<file path="config.mk">
export PLATFORM = ihp-sg13g2
export DESIGN_NAME = axi_wr_arbiter
export DESIGN_NICKNAME = d
export VERILOG_FILES = /design/src/rtl/axi_wr_arbiter.sv
export SDC_FILE = /design/constraint.sdc
export NUM_CORES = 1
export LEC_CHECK = 0
export ABC_AREA = 1
export BUFFER_PORTS_ARGS = -buffer_cell sg13g2_buf_1
export CORE_AREA = 35 35 196 135
export DETAILED_ROUTE_END_ITERATION = 6
export DIE_AREA = 0 0 231 170
export HOLD_SLACK_MARGIN = 0.08
export PLACE_DENSITY = 0.8
export SETUP_SLACK_MARGIN = 0.02
export SYNTH_ARGS = -nofsm -noshare
export SYNTH_HDL_FRONTEND = slang
export SYNTH_SLANG_ARGS = --single-unit
</file>
<file path="constraint.sdc">
create_clock -name ACLK -period 1 [get_ports ACLK]
set_input_delay 0.15 -clock ACLK [delete_from_list [all_inputs] [get_ports ACLK]]
set_output_delay 0.15 -clock ACLK [all_outputs]
set_load 0.02 [all_outputs]
</file>
<file path="src/rtl/axi_wr_arbiter.sv">
// rtl/axi_wr_arbiter.sv - round-robin AXI write (AW+W) burst arbiter, one burst in flight
// Optional handshake timeout: define AXI_ARB_TIMEOUT_EN.
module axi_wr_arbiter #(
   parameter int DATA_WIDTH   = 32,
   parameter int ADRESS_WIDTH = 32,
   parameter int NUM_REQ      = 2,
   parameter int TIMEOUT_CYC  = 16
) (
   input  logic                             ACLK,
   input  logic                             ARESET,
   input  logic [NUM_REQ-1:0]               req_valid,
   output logic [NUM_REQ-1:0]               req_ready,
   input  logic [NUM_REQ*ADRESS_WIDTH-1:0]  req_addr,
   input  logic [NUM_REQ*4-1:0]             req_len,
   input  logic [NUM_REQ*DATA_WIDTH-1:0]    req_wdata,
   input  logic [NUM_REQ-1:0]               req_wvalid,
   output logic [NUM_REQ-1:0]               req_wready,
   output logic [ADRESS_WIDTH-1:0]          AWADDR,
   output logic [3:0]                       AWLEN,
   output logic [2:0]                       AWSIZE,
   output logic [1:0]                       AWBURST,
   output logic                             AWVALID,
   input  logic                             AWREADY,
   output logic [DATA_WIDTH-1:0]            WDATA,
   output logic                             WLAST,
   output logic                             WVALID,
   input  logic                             WREADY,
   output logic [$clog2(NUM_REQ)-1:0]       grant_id,
   output logic                             busy,
   output logic                             timeout_err
);
   localparam int GW = $clog2(NUM_REQ);
   localparam logic [2:0] BEAT_SIZE = 3'($clog2(DATA_WIDTH / 8));

   typedef enum logic [1:0] {S_IDLE, S_AW, S_W} state_t;

   state_t        state, state_nxt;
   logic [GW-1:0] last_grant;
   logic [GW-1:0] pick, cand;
   logic          pick_vld;
   logic [3:0]    beat_cnt;
   logic          cur_wvalid;
   logic          aw_hs, w_hs, tmo;

   assign busy       = (state != S_IDLE);
   assign cur_wvalid = req_wvalid[grant_id];
   assign aw_hs      = (state == S_AW) && AWVALID && AWREADY;
   assign w_hs       = (state == S_W) && cur_wvalid && WREADY;

   // Scan downwards so the candidate nearest to last_grant+1 is written last and wins.
   always_comb begin
      pick     = '0;
      pick_vld = 1'b0;
      cand     = '0;
      for (int k = NUM_REQ; k >= 1; k--) begin
         cand = GW'((int'(last_grant) + k) % NUM_REQ);
         if (req_valid[cand]) begin
            pick     = cand;
            pick_vld = 1'b1;
         end
      end
   end

   always_comb begin
      state_nxt  = state;
      WVALID     = 1'b0;
      WDATA      = '0;
      WLAST      = 1'b0;
      req_wready = '0;
      case (state)
         S_IDLE: if (pick_vld) state_nxt = S_AW;
         S_AW: begin
            if (aw_hs)    state_nxt = S_W;
            else if (tmo) state_nxt = S_IDLE;
         end
         S_W: begin
            WVALID               = cur_wvalid;
            WDATA                = req_wdata[grant_id*DATA_WIDTH +: DATA_WIDTH];
            WLAST                = (beat_cnt == AWLEN);
            req_wready[grant_id] = WREADY;
            if (w_hs && (beat_cnt == AWLEN)) state_nxt = S_IDLE;
            else if (tmo)                    state_nxt = S_IDLE;
         end
         default: state_nxt = S_IDLE;
      endcase
   end

   always_ff @(posedge ACLK) begin
      if (ARESET) state <= S_IDLE;
      else        state <= state_nxt;
   end

   always_ff @(posedge ACLK) begin
      if (ARESET) begin
         grant_id   <= '0;
         last_grant <= GW'(NUM_REQ - 1);
         AWADDR     <= '0;
         AWLEN      <= '0;
         AWSIZE     <= '0;
         AWBURST    <= '0;
         AWVALID    <= 1'b0;
         req_ready  <= '0;
         beat_cnt   <= '0;
      end else begin
         req_ready <= '0;
         case (state)
            S_IDLE: if (pick_vld) begin
               grant_id        <= pick;
               AWADDR          <= req_addr[pick*ADRESS_WIDTH +: ADRESS_WIDTH];
               AWLEN           <= req_len[pick*4 +: 4];
               AWSIZE          <= BEAT_SIZE;
               AWBURST         <= 2'b01;
               AWVALID         <= 1'b1;
               req_ready[pick] <= 1'b1;
            end
            S_AW: begin
               if (aw_hs) begin
                  AWVALID  <= 1'b0;
                  beat_cnt <= '0;
               end else if (tmo) begin
                  AWVALID    <= 1'b0;
                  last_grant <= grant_id;
               end
            end
            S_W: begin
               if (w_hs) begin
                  beat_cnt <= beat_cnt + 4'd1;
                  if (beat_cnt == AWLEN) last_grant <= grant_id;
               end else if (tmo) begin
                  last_grant <= grant_id;
               end
            end
            default: ;
         endcase
      end
   end

`ifdef AXI_ARB_TIMEOUT_EN
   logic [7:0] wait_cnt;
   logic       stall;

   assign stall = ((state == S_AW) && !AWREADY) || ((state == S_W) && cur_wvalid && !WREADY);
   assign tmo   = stall && (wait_cnt == 8'(TIMEOUT_CYC - 1));

   // Held at zero in IDLE, so every entry to AW starts a fresh count.
   always_ff @(posedge ACLK) begin
      if (ARESET) begin
         wait_cnt    <= '0;
         timeout_err <= 1'b0;
      end else begin
         timeout_err <= tmo;
         if ((state == S_IDLE) || aw_hs || w_hs) wait_cnt <= '0;
         else if (stall)                         wait_cnt <= wait_cnt + 8'd1;
      end
   end
`else
   assign tmo         = (TIMEOUT_CYC < 0);
   assign timeout_err = 1'b0;
`endif

endmodule
</file>
==> reports/qor.csv, run 1 <==
metric,value,unit
wl on Metal2,12.61,mm
nets@finish,849,
Clock transition at path regs,30,ps
Worst Max-Slew Pin Slew,215.5,ps
Pleak,484.3,nW
global-route wire length before repair,29.84,mm
Tcrit/Tclk final,112.2,%
core area,15200,µm²
Max Clock Freq,891.4,MHz
top sig layer,Metal5,
"antenna viol nets, final",0,
status,"finished, violations left",
tap cells,0,
register area share after synthesis,44.22,%
fin crit period,1122,ps
Final Instance Count excl. Fillers,703,
critical path's most frequent cell,buf_8,
XOR/XNOR Fraction of Synth Area,1.092,%
Max VDD drop,0.009106,V
Ports,227,
pins over their fanout limit,0,
largest family of logic cells by synthesized area,simple AND/OR/NAND/NOR gates,
total wire length,21.63,mm
Worst R2R Path Depth,9,
initial antenna violation count,0,
Crit path arrival time,970,ps
Tot GR Track Use,6.993,%
Site Rows,25,
die area,39270,µm²
HP Class,in2reg,
via/cell ratio,5.105,
crit start category,flop,
crit-path max FO,6,
die width,231,µm
simple-gate share of the synthesized area,29.79,%
PortBufs,222,
Slew Limit Fails,0,
Power Total,4.975,mW
Pwr Density,582.1,nW/µm²
diodes inserted,0,
Final Skew,2.306,ps
DR WL Metal4,578,µm
Synth warnings,1,
"flops & latches, synth",48,
hold path depth,3,
via count,3589,
final hold vios,0,
Post-Synthesis Cells,390,
vias in the first global route,3655,
GRT overflow,0,
critical path type,reg2out,
syn avg cell area,13.64,µm²
max_slew headroom,91.41,%
synthesized area,5318,µm²
worst path bufs/invs,4,
DR WL/cell,30.77,µm
final setup TNS,-3939,ps
unrepaired setup endpoints after global routing,true,
ys flop type,dfrbpq_1,
Post-DP Area,7660,µm²
RePlAce Congestion,0.6079,
Post-Layout Inst Area,8548,µm²
largest net degree at the start of global routing,9,
CTS root buf,buf_8,
setup ws final,-121.9,ps
"Critical Path, Cell by Cell",inv_2 > nor2_2 > buf_8 > buf_8 > o21ai_1 > a21oi_2 > buf_8,
latest clock arrival within the worst-skew pair,170,ps
Yosys top cell area share,44.22,%
Compound-Gate Fraction of Synth Area,12.86,%
Clock Path Buffers,2,
mux cell area share after synthesis,0,%
Critical Path Stages,7,
max-cap viol count,0,
pre-CTS setup slack,-35.16,ps
final-report setup violation count,78,
crit path capture type,output port,
DP HPWL,18.88,mm
CP required,850,ps
fillers,846,
DR iter-0 viols,200,
# DRC,0,
CTS Buf Count,9,
"commonest non-fill, non-tap cell in the layout",buf_1,
Area contributors post-synth,"dfrbpq_1, nand2_1, nand3_1",
synthesis-to-finish area growth,60.73,%
drt pass-1 iters,4,
clk sinks,48,
H-tree depth,3,
"area leader, netlist",dfrbpq_1,
Metal3 Wirelength,8.431,mm
failing checks,negative setup slack,
number of hold buffers added after cts,0,
"delay-heaviest family, CP",buffers and inverters,
"Slowest-stage cell, CP",dfrbpq_2,
share of cells above drive strength 1,21.48,%
placed cell count,682,
Reg area,2361,µm²
Initial Util,35.00,%
CTS tree,built,
most frequent cells in the layout,"buf_1, nand2_1, tiehi, buf_8, nand3_1",
number of library cell types mapped by synthesis,24,
die outline height,170,µm
CP max stage delay,190,ps
footprint of the multi-input gates,2460,µm²
## synth_stat cells, types with 2 or more instances
library cell / n
a21oi_1: 40
buf_1: 14
buf_16: 2
buf_2: 4
buf_4: 3
buf_8: 5
dfrbpq_1: 48
inv_1: 42
nand2_1: 104
nand2_2: 22
nand2b_1: 3
nand3_1: 44
nor2_1: 3
nor2_2: 5
nor2b_1: 2
nor3_1: 5
o21ai_1: 34
xnor2_1: 4
## sequential cells by signal, summed over array words and instances, names as in the netlist
signal,cells
AWADDR,32
AWBURST,1
AWLEN,4
AWVALID,1
beat_cnt,4
grant_id,1
last_grant,1
req_ready,2
state,2
## report_power, final
group | internal (mW) | switching (mW)
combinational | 0.416 | 0.543
sequential | 2.82 | 0.0651
clock | 0.662 | 0.472
## worst reg2reg max path, stage delays in order, from the launching register on
cell and delay [ps]:
dfrbpq_2 190, inv_2 30, nor2_2 110, buf_8 130, nand3_1 110, buf_1 100, nor2_2 80, nand2_2 80
nand2_1 50, nand3_1 60
## area by class of cell
class | count | area share, %
Timing Repair Buffer | 282 | 33.81
Multi-Input combinational cell | 269 | 28.78
Sequential cell | 48 | 27.62
Tie cell | 52 | 4.415
Inverter | 43 | 2.887
Clock buffer | 9 | 2.484
## stage by stage
stage                     utilization [%]  hold WS, ps
final                               56.25        157.7
after global routing                56.25        137.5
after CTS                           54.97        143.5
after detailed placement            50.41        308.5
after global placement              50.41        305.9
after floorplan                         -        202.7
## worst paths after layout
| path | startpoint | to | slack (ps) |
|---|---|---|---|
| max | state[1]$_SDFFE_PP0P_ | WDATA[31] | -120 |
| min | req_addr[39] | AWADDR[7]$_SDFFE_PP0P_ | 160 |
| max reg2reg | state[1]$_SDFFE_PP0P_ | last_grant$_SDFFE_PP1P_ | -60 |
| min reg2reg | AWBURST[0]$_SDFFE_PP0P_ | AWBURST[0]$_SDFFE_PP0P_ | 310 |
## cells by family after synthesis
kind of cell              Yosys count
and+or+nand+nor                   190
other                               2
buffers and inverters              71
AOI/OAI and AO/OA                  75
DFF                                48
xor gates and xnor gates            4
## timing repair
action                     in CTS  in global routing
setup endpoints to repair      72                 79
cloned                          0                  0
setup buffers                   5                  7
pin swaps                       9                  8
resized for setup              76                 25
## routing by layer
layer	vias to the layer above	global-route usage, %
Metal3	105	10.01
Metal5	-	0
Metal4	4	0.3078
Metal1	1856	-
Metal2	1624	18.70
No activity file was read; power rests on OpenSTA's default activity.
==> inputs of run 2 (changes only) <==
--- a/config.mk
+++ b/config.mk
@@ -6,13 +6,15 @@
 export NUM_CORES = 1
 export LEC_CHECK = 0
 export ABC_AREA = 1
+export ABC_CLOCK_PERIOD_IN_PS = 1000
 export BUFFER_PORTS_ARGS = -buffer_cell sg13g2_buf_1
-export CORE_AREA = 35 35 196 135
+export CORE_AREA = 17 17 178 117
 export DETAILED_ROUTE_END_ITERATION = 6
-export DIE_AREA = 0 0 231 170
+export DIE_AREA = 0 0 195 134
 export HOLD_SLACK_MARGIN = 0.08
 export PLACE_DENSITY = 0.8
 export SETUP_SLACK_MARGIN = 0.02
 export SYNTH_ARGS = -nofsm -noshare
 export SYNTH_HDL_FRONTEND = slang
 export SYNTH_SLANG_ARGS = --single-unit
+export TNS_END_PERCENT = 1
==> run 2 against run 1 <==
The run still ends with negative setup slack unresolved. Final area decreased by 4.1%. Critical path type unchanged. Non-clock buffer count increased by 2. Cell count increased by 0.28%. Critical endpoint is now WDATA[30]. Sequential share of layout area is 1.1 points higher. Fmax shrank 0.92%. Register-to-register slack is essentially flat. Total power decreased by 1.7%.
==> reports/qor.csv, run 2 (synthesized netlist as in run 1, its figures left out) <==
metric,value,unit,change
DP HPWL,14.23,mm,-25%
die outline height,134,µm,-21%
Final Skew,1.524,ps,-0.7817 ps
share of cells above drive strength 1,18.58,%,-2.9 points
diodes inserted,0,,unchanged
"antenna viol nets, final",0,,unchanged
max_slew headroom,92.88,%,+1.5 points
DR WL Metal4,503,µm,-13%
max reg flops,32,,unchanged
max-cap viol count,0,,unchanged
Pwr Density,596.2,nW/µm²,+2.4%
pins over their fanout limit,0,,unchanged
setup ws final,-132.2,ps,-10.36 ps
initial antenna violation count,0,,unchanged
tap cells,0,,unchanged
latest clock arrival within the worst-skew pair,170,ps,about the same
Power Total,4.888,mW,-1.7%
final setup TNS,-4497,ps,-557.4 ps
Metal3 Wirelength,6.078,mm,-28%
GRT overflow,0,,unchanged
H-tree depth,3,,unchanged
die area,26130,µm²,-33%
CP required,850,ps,about the same
PortBufs,222,,unchanged
"commonest non-fill, non-tap cell in the layout",buf_1,,
Pleak,486.4,nW,+0.44%
synthesis-to-finish area growth,54.18,%,
clk sinks,48,,unchanged
Initial Util,35.10,%,+0.10 points
"Critical Path, Cell by Cell",inv_2 > nor2_2 > buf_8 > buf_2 > buf_8 > o21ai_1 > a21oi_1 > buf_2,,
"Slowest-stage cell, CP",dfrbpq_2,,
total wire length,16.58,mm,-23%
Max Clock Freq,883.2,MHz,-0.92%
global-route wire length before repair,24.88,mm,-17%
final hold vios,0,,unchanged
DR iter-0 viols,218,,+9.0%
core area,15150,µm²,-0.30%
Worst Max-Slew Pin Slew,178.6,ps,-36.93 ps
crit start category,flop,,
via/cell ratio,4.970,,-2.6%
largest net degree at the start of global routing,9,,unchanged
unrepaired setup endpoints after global routing,true,,
HP Class,in2reg,,
Crit path arrival time,980,ps,about the same
via count,3504,,-2.4%
Post-DP Area,7608,µm²,-0.69%
status,"finished, violations left",,
failing checks,negative setup slack,,
Clock transition at path regs,30,ps,about the same
CTS Buf Count,9,,unchanged
crit-path max FO,3,,-3
drt pass-1 iters,4,,unchanged
DR WL/cell,23.52,µm,-24%
# DRC,0,,unchanged
vias in the first global route,3609,,-1.3%
CTS tree,built,,
critical path type,reg2out,,
CP max stage delay,190,ps,about the same
Clock Path Buffers,2,,unchanged
crit path capture type,output port,,
Post-Layout Inst Area,8199,µm²,-4.1%
nets@finish,851,,+0.24%
Max VDD drop,0.01411,V,+55%
die width,195,µm,-16%
Slew Limit Fails,0,,unchanged
fin crit period,1132,ps,+10.36 ps
Ports,227,,unchanged
final-report setup violation count,71,,-9.0%
number of hold buffers added after cts,0,,unchanged
most frequent cells in the layout,"buf_1, nand2_1, buf_2",,
RePlAce Congestion,0.5777,,-5.0%
Site Rows,25,,unchanged
wl on Metal2,10.00,mm,-21%
Tcrit/Tclk final,113.2,%,+1.0 points
CTS root buf,buf_8,,
Tot GR Track Use,8.319,%,+1.3 points
Largest regs,"AWADDR x32, AWLEN x4, beat_cnt x4",,
Biggest register,AWADDR,,
run 2: changes by cell type in the layout (fill, tap and decap cells not counted), moves of 5 or more:
cell	delta
buf_1	+6
nand2_1	-5
a21oi_2	-17
a21oi_1	+17
buf_2	+21
nand2_2	+5
buf_8	-25
run 2: worst paths after layout:
path	from	endpoint	slack, ps	cells past startpoint
max	state[1]$_SDFFE_PP0P_	WDATA[30]	-130	8
min	req_len[5]	AWLEN[1]$_SDFFE_PP0P_	160	3
max reg2reg	state[1]$_SDFFE_PP0P_	AWADDR[15]$_SDFFE_PP0P_	-60	10
min reg2reg	AWBURST[0]$_SDFFE_PP0P_	AWBURST[0]$_SDFFE_PP0P_	310	2
run 2: power breakdown:
part	switching, mW	total (mW)	internal, mW
registers	0.0624	2.88	2.82
logic	0.507	0.901	0.394
clock network	0.447	1.11	0.661
run 2: worst max-delay path, delay by kind of cell (launching register included):
family,cells,cell delay (ps)
buffers and inverters,5,410
DFF,1,190
AOI/OAI and AO/OA,2,120
and+or+nand+nor,1,90
run 2: area by class of cell:
class,count,area [µm²]
Sequential cell,48,2355
Tie cell,52,377.4
Fill cell,881,6951
Timing Repair Buffer,284,2627
Multi-Input combinational cell,269,2386
Inverter,43,241.3
Clock buffer,9,212.3
run 2: what timing repair did:
| action | CTS | global route |
|---|---|---|
| pin swaps | 4 | 3 |
| resized for setup | 67 | 10 |
| cloned | 0 | 0 |
| setup endpoints to repair | 70 | 79 |
| setup buffers | 4 | 2 |
run 2: routing by layer:
metal / global-route usage, % / share of wire (%) / up-vias
Metal1: - / - / 1864
Metal2: 23.33 / 60 / 1556
Metal3: 11.57 / 37 / 84
Metal4: 0 / 3.0 / 0
Metal5: 0 / 0 / -
run 2: metrics by stage:
| step | instances | utilization, % | setup slack (ps) | hold WS [ps] |
|---|---|---|---|---|
| after floorplan | 440 | - | -0.6524 | 202.7 |
| after global placement | 689 | 50.17 | 17.60 | 292.8 |
| after detailed placement | 690 | 50.22 | -160.9 | 304.0 |
| after CTS | 703 | 53.62 | -166.0 | 142.5 |
| after global routing | 705 | 54.12 | -217.4 | 147.3 |
| final | 705 | 54.12 | -132.2 | 155.3 |
==> inputs of run 3 (changes only) <==
--- a/config.mk
+++ b/config.mk
@@ -12,7 +12,7 @@
 export DETAILED_ROUTE_END_ITERATION = 6
 export DIE_AREA = 0 0 195 134
 export HOLD_SLACK_MARGIN = 0.08
-export PLACE_DENSITY = 0.8
+export PLACE_DENSITY = 0.71
 export SETUP_SLACK_MARGIN = 0.02
 export SYNTH_ARGS = -nofsm -noshare
 export SYNTH_HDL_FRONTEND = slang
==> run 3 against run 2 <==
The flow still finishes with violations (negative setup slack). Global-route usage increased by 0.27 points. Critical path depth decreased by 1. Sequential power about the same. Largest cell class unchanged.
==> reports/qor.csv, run 3 (synthesized netlist as in run 1, its figures left out) <==
metric,value,unit,change
status,"finished, violations left",,
failing checks,negative setup slack,,
CP startpoint,state[1]$_SDFFE_PP0P_,,
Worst Max-Slew Pin Slew,166.8,ps,-11.82 ps
Pwr Density,606.7,nW/µm²,+1.8%
diodes inserted,0,,unchanged
max reg flops,32,,unchanged
PortBufs,222,,unchanged
H-tree depth,3,,unchanged
RePlAce Congestion,0.5658,,-2.1%
Largest regs,"AWADDR x32, AWLEN x4, beat_cnt x4",,
most frequent cells in the layout,"buf_1, nand2_1, tiehi",,
synthesis-to-finish area growth,52.44,%,
Post-DP Area,7537,µm²,-0.93%
share of cells above drive strength 1,17.31,%,-1.3 points
Worst Setup EP,WDATA[18],,
GR peak layer,Metal2,,
Metal2 GRT Util,23.01,%,-0.32 points
vias in the first global route,3596,,-0.36%
max-cap viol count,0,,unchanged
clk sinks,48,,unchanged
CTS root buf,buf_8,,
drt pass-1 iters,4,,unchanged
"antenna viol nets, final",0,,unchanged
setup ws final,-83.33,ps,+48.89 ps
Slew Limit Fails,0,,unchanged
final-report setup violation count,67,,-5.6%
DP HPWL,14.65,mm,+3.0%
die area,26130,µm²,unchanged
R2R Setup Slk,-70,ps,about the same
Final Skew,2.395,ps,+0.8705 ps
Worst R2R Path Depth,10,,unchanged
global-route wire length before repair,25.46,mm,+2.3%
fillers,929,,+5.4%
reg-to-reg critical path endpoint,AWADDR[16]$_SDFFE_PP0P_,,
Critical Path Stages,7,,-1
worst path bufs/invs,4,,-1
latest clock arrival within the worst-skew pair,170,ps,about the same
pins over their fanout limit,0,,unchanged
"commonest non-fill, non-tap cell in the layout",buf_1,,
crit-path max FO,8,,+5
HP Class,in2reg,,
crit start category,flop,,
Max Clock Freq,923.1,MHz,+4.5%
fin crit period,1083,ps,-48.89 ps
via count,3441,,-1.8%
nets@finish,845,,-0.71%
max_slew headroom,93.35,%,+0.47 points
unrepaired setup endpoints after global routing,true,,
GRT overflow,0,,unchanged
die width,195,µm,unchanged
Site Rows,25,,unchanged
final hold vios,0,,unchanged
DR WL Metal4,392,µm,-22%
Pleak,482.7,nW,-0.77%
CTS tree,built,,
CP max stage delay,190,ps,about the same
Max VDD drop,0.03030,V,+110%
"delay-heaviest family, CP",buffers and inverters,,
grt Metal4 use,0,%,unchanged
Biggest register,AWADDR,,
DR iter-0 viols,201,,-7.8%
Clock transition at path regs,30,ps,about the same
Post-Layout Inst Area,8107,µm²,-1.1%
CP required,850,ps,about the same
die outline height,134,µm,unchanged
core area,15150,µm²,unchanged
total wire length,17.04,mm,+2.8%
Reg area,2357,µm²,about the same
DR WL/cell,24.38,µm,+3.7%
Ports,227,,unchanged
Power Total,4.918,mW,+0.61%
hold slack,155.3,ps,unchanged
# DRC,0,,unchanged
"Critical Path, Cell by Cell",inv_2 > nor2_2 > buf_8 > buf_16 > o21ai_1 > a21oi_1 > buf_2,,
critical path type,reg2out,,
initial antenna violation count,0,,unchanged
Clock Path Buffers,2,,unchanged
Tot GR Track Use,8.592,%,+0.27 points
"Slowest-stage cell, CP",dfrbpq_2,,
Metal3 Wirelength,6.842,mm,+13%
Tcrit/Tclk final,108.3,%,-4.9 points
crit path capture type,output port,,
Initial Util,35.10,%,unchanged
GR Util Metal3,12.76,%,+1.2 points
tap cells,0,,unchanged
Crit path arrival time,930,ps,-50 ps
CTS Buf Count,9,,unchanged
wl on Metal2,9.809,mm,-1.9%
largest net degree at the start of global routing,9,,unchanged
footprint of the multi-input gates,2361,µm²,-1.1%
reg-to-reg startpoint,state[1]$_SDFFE_PP0P_,,
via/cell ratio,4.923,,-0.96%
run 3: metrics by stage:
step	setup WS [ps]	TNS [ps]	std cells	utilization, %
2_1_floorplan	-0.6524	-0.6524	440	-
3_3_place_gp	16.02	0	681	49.75
3_5_place_dp	-37.18	-460.5	681	49.75
4_1_cts	-95.60	-3747	695	53.03
5_1_grt	-173.1	-9732	699	53.51
6_report	-83.33	-3365	699	53.51
run 3: where the power goes:
| group | total [mW] | internal [mW] | switching (mW) |
|---|---|---|---|
| Clock | 1.15 | 0.662 | 0.486 |
| Sequential | 2.88 | 2.82 | 0.0645 |
| Combinational | 0.889 | 0.386 | 0.502 |
| Total | 4.92 | 3.86 | 1.05 |
run 3: repair_timing:
action	CTS	global route
endpoints found under the setup margin	66	81
pin swaps	3	5
gates resized for setup	64	8
setup buffers	5	4
hold buffers	0	0
run 3: metal layers:
layer	share of wire (%)	vias to the layer above
Metal2	58	1528
Metal4	2.3	0
Metal5	0	-
Metal3	40	70
Metal1	-	1843
run 3: how the worst min path moves through the flow:
stage | startpoint | end | slack, ps | cells past startpoint
6_report | req_addr[49] | AWADDR[17]$_SDFFE_PP0P_ | 160 | 3
5_1_grt | req_addr[49] | AWADDR[17]$_SDFFE_PP0P_ | 150 | 3
4_1_cts | req_addr[63] | AWADDR[31]$_SDFFE_PP0P_ | 140 | 3
3_5_place_dp | AWBURST[0]$_SDFFE_PP0P_ | AWBURST[0]$_SDFFE_PP0P_ | 310 | 2
3_3_place_gp | AWBURST[0]$_SDFFE_PP0P_ | AWBURST[0]$_SDFFE_PP0P_ | 300 | 2
2_1_floorplan | ARESET | AWBURST[0]$_SDFFE_PP0P_ | 200 | 1
run 3: area by class of cell:
cell class | count | area share [%]
Multi-Input combinational cell | 269 | 29.12
Tie cell | 52 | 4.655
Timing Repair Buffer | 278 | 31.49
Clock buffer | 9 | 2.619
Sequential cell | 48 | 29.07
Inverter | 43 | 3.044
run 3: worst reg2reg max path: stages (launching register included):
cell,delay [ps]
dfrbpq_2,180
buf_1,80
nor2_2,60
o21ai_1,90
inv_2,50
nand2_2,70
nor2b_2,110
buf_8,120
buf_8,80
nand2_1,50
nand3_1,50
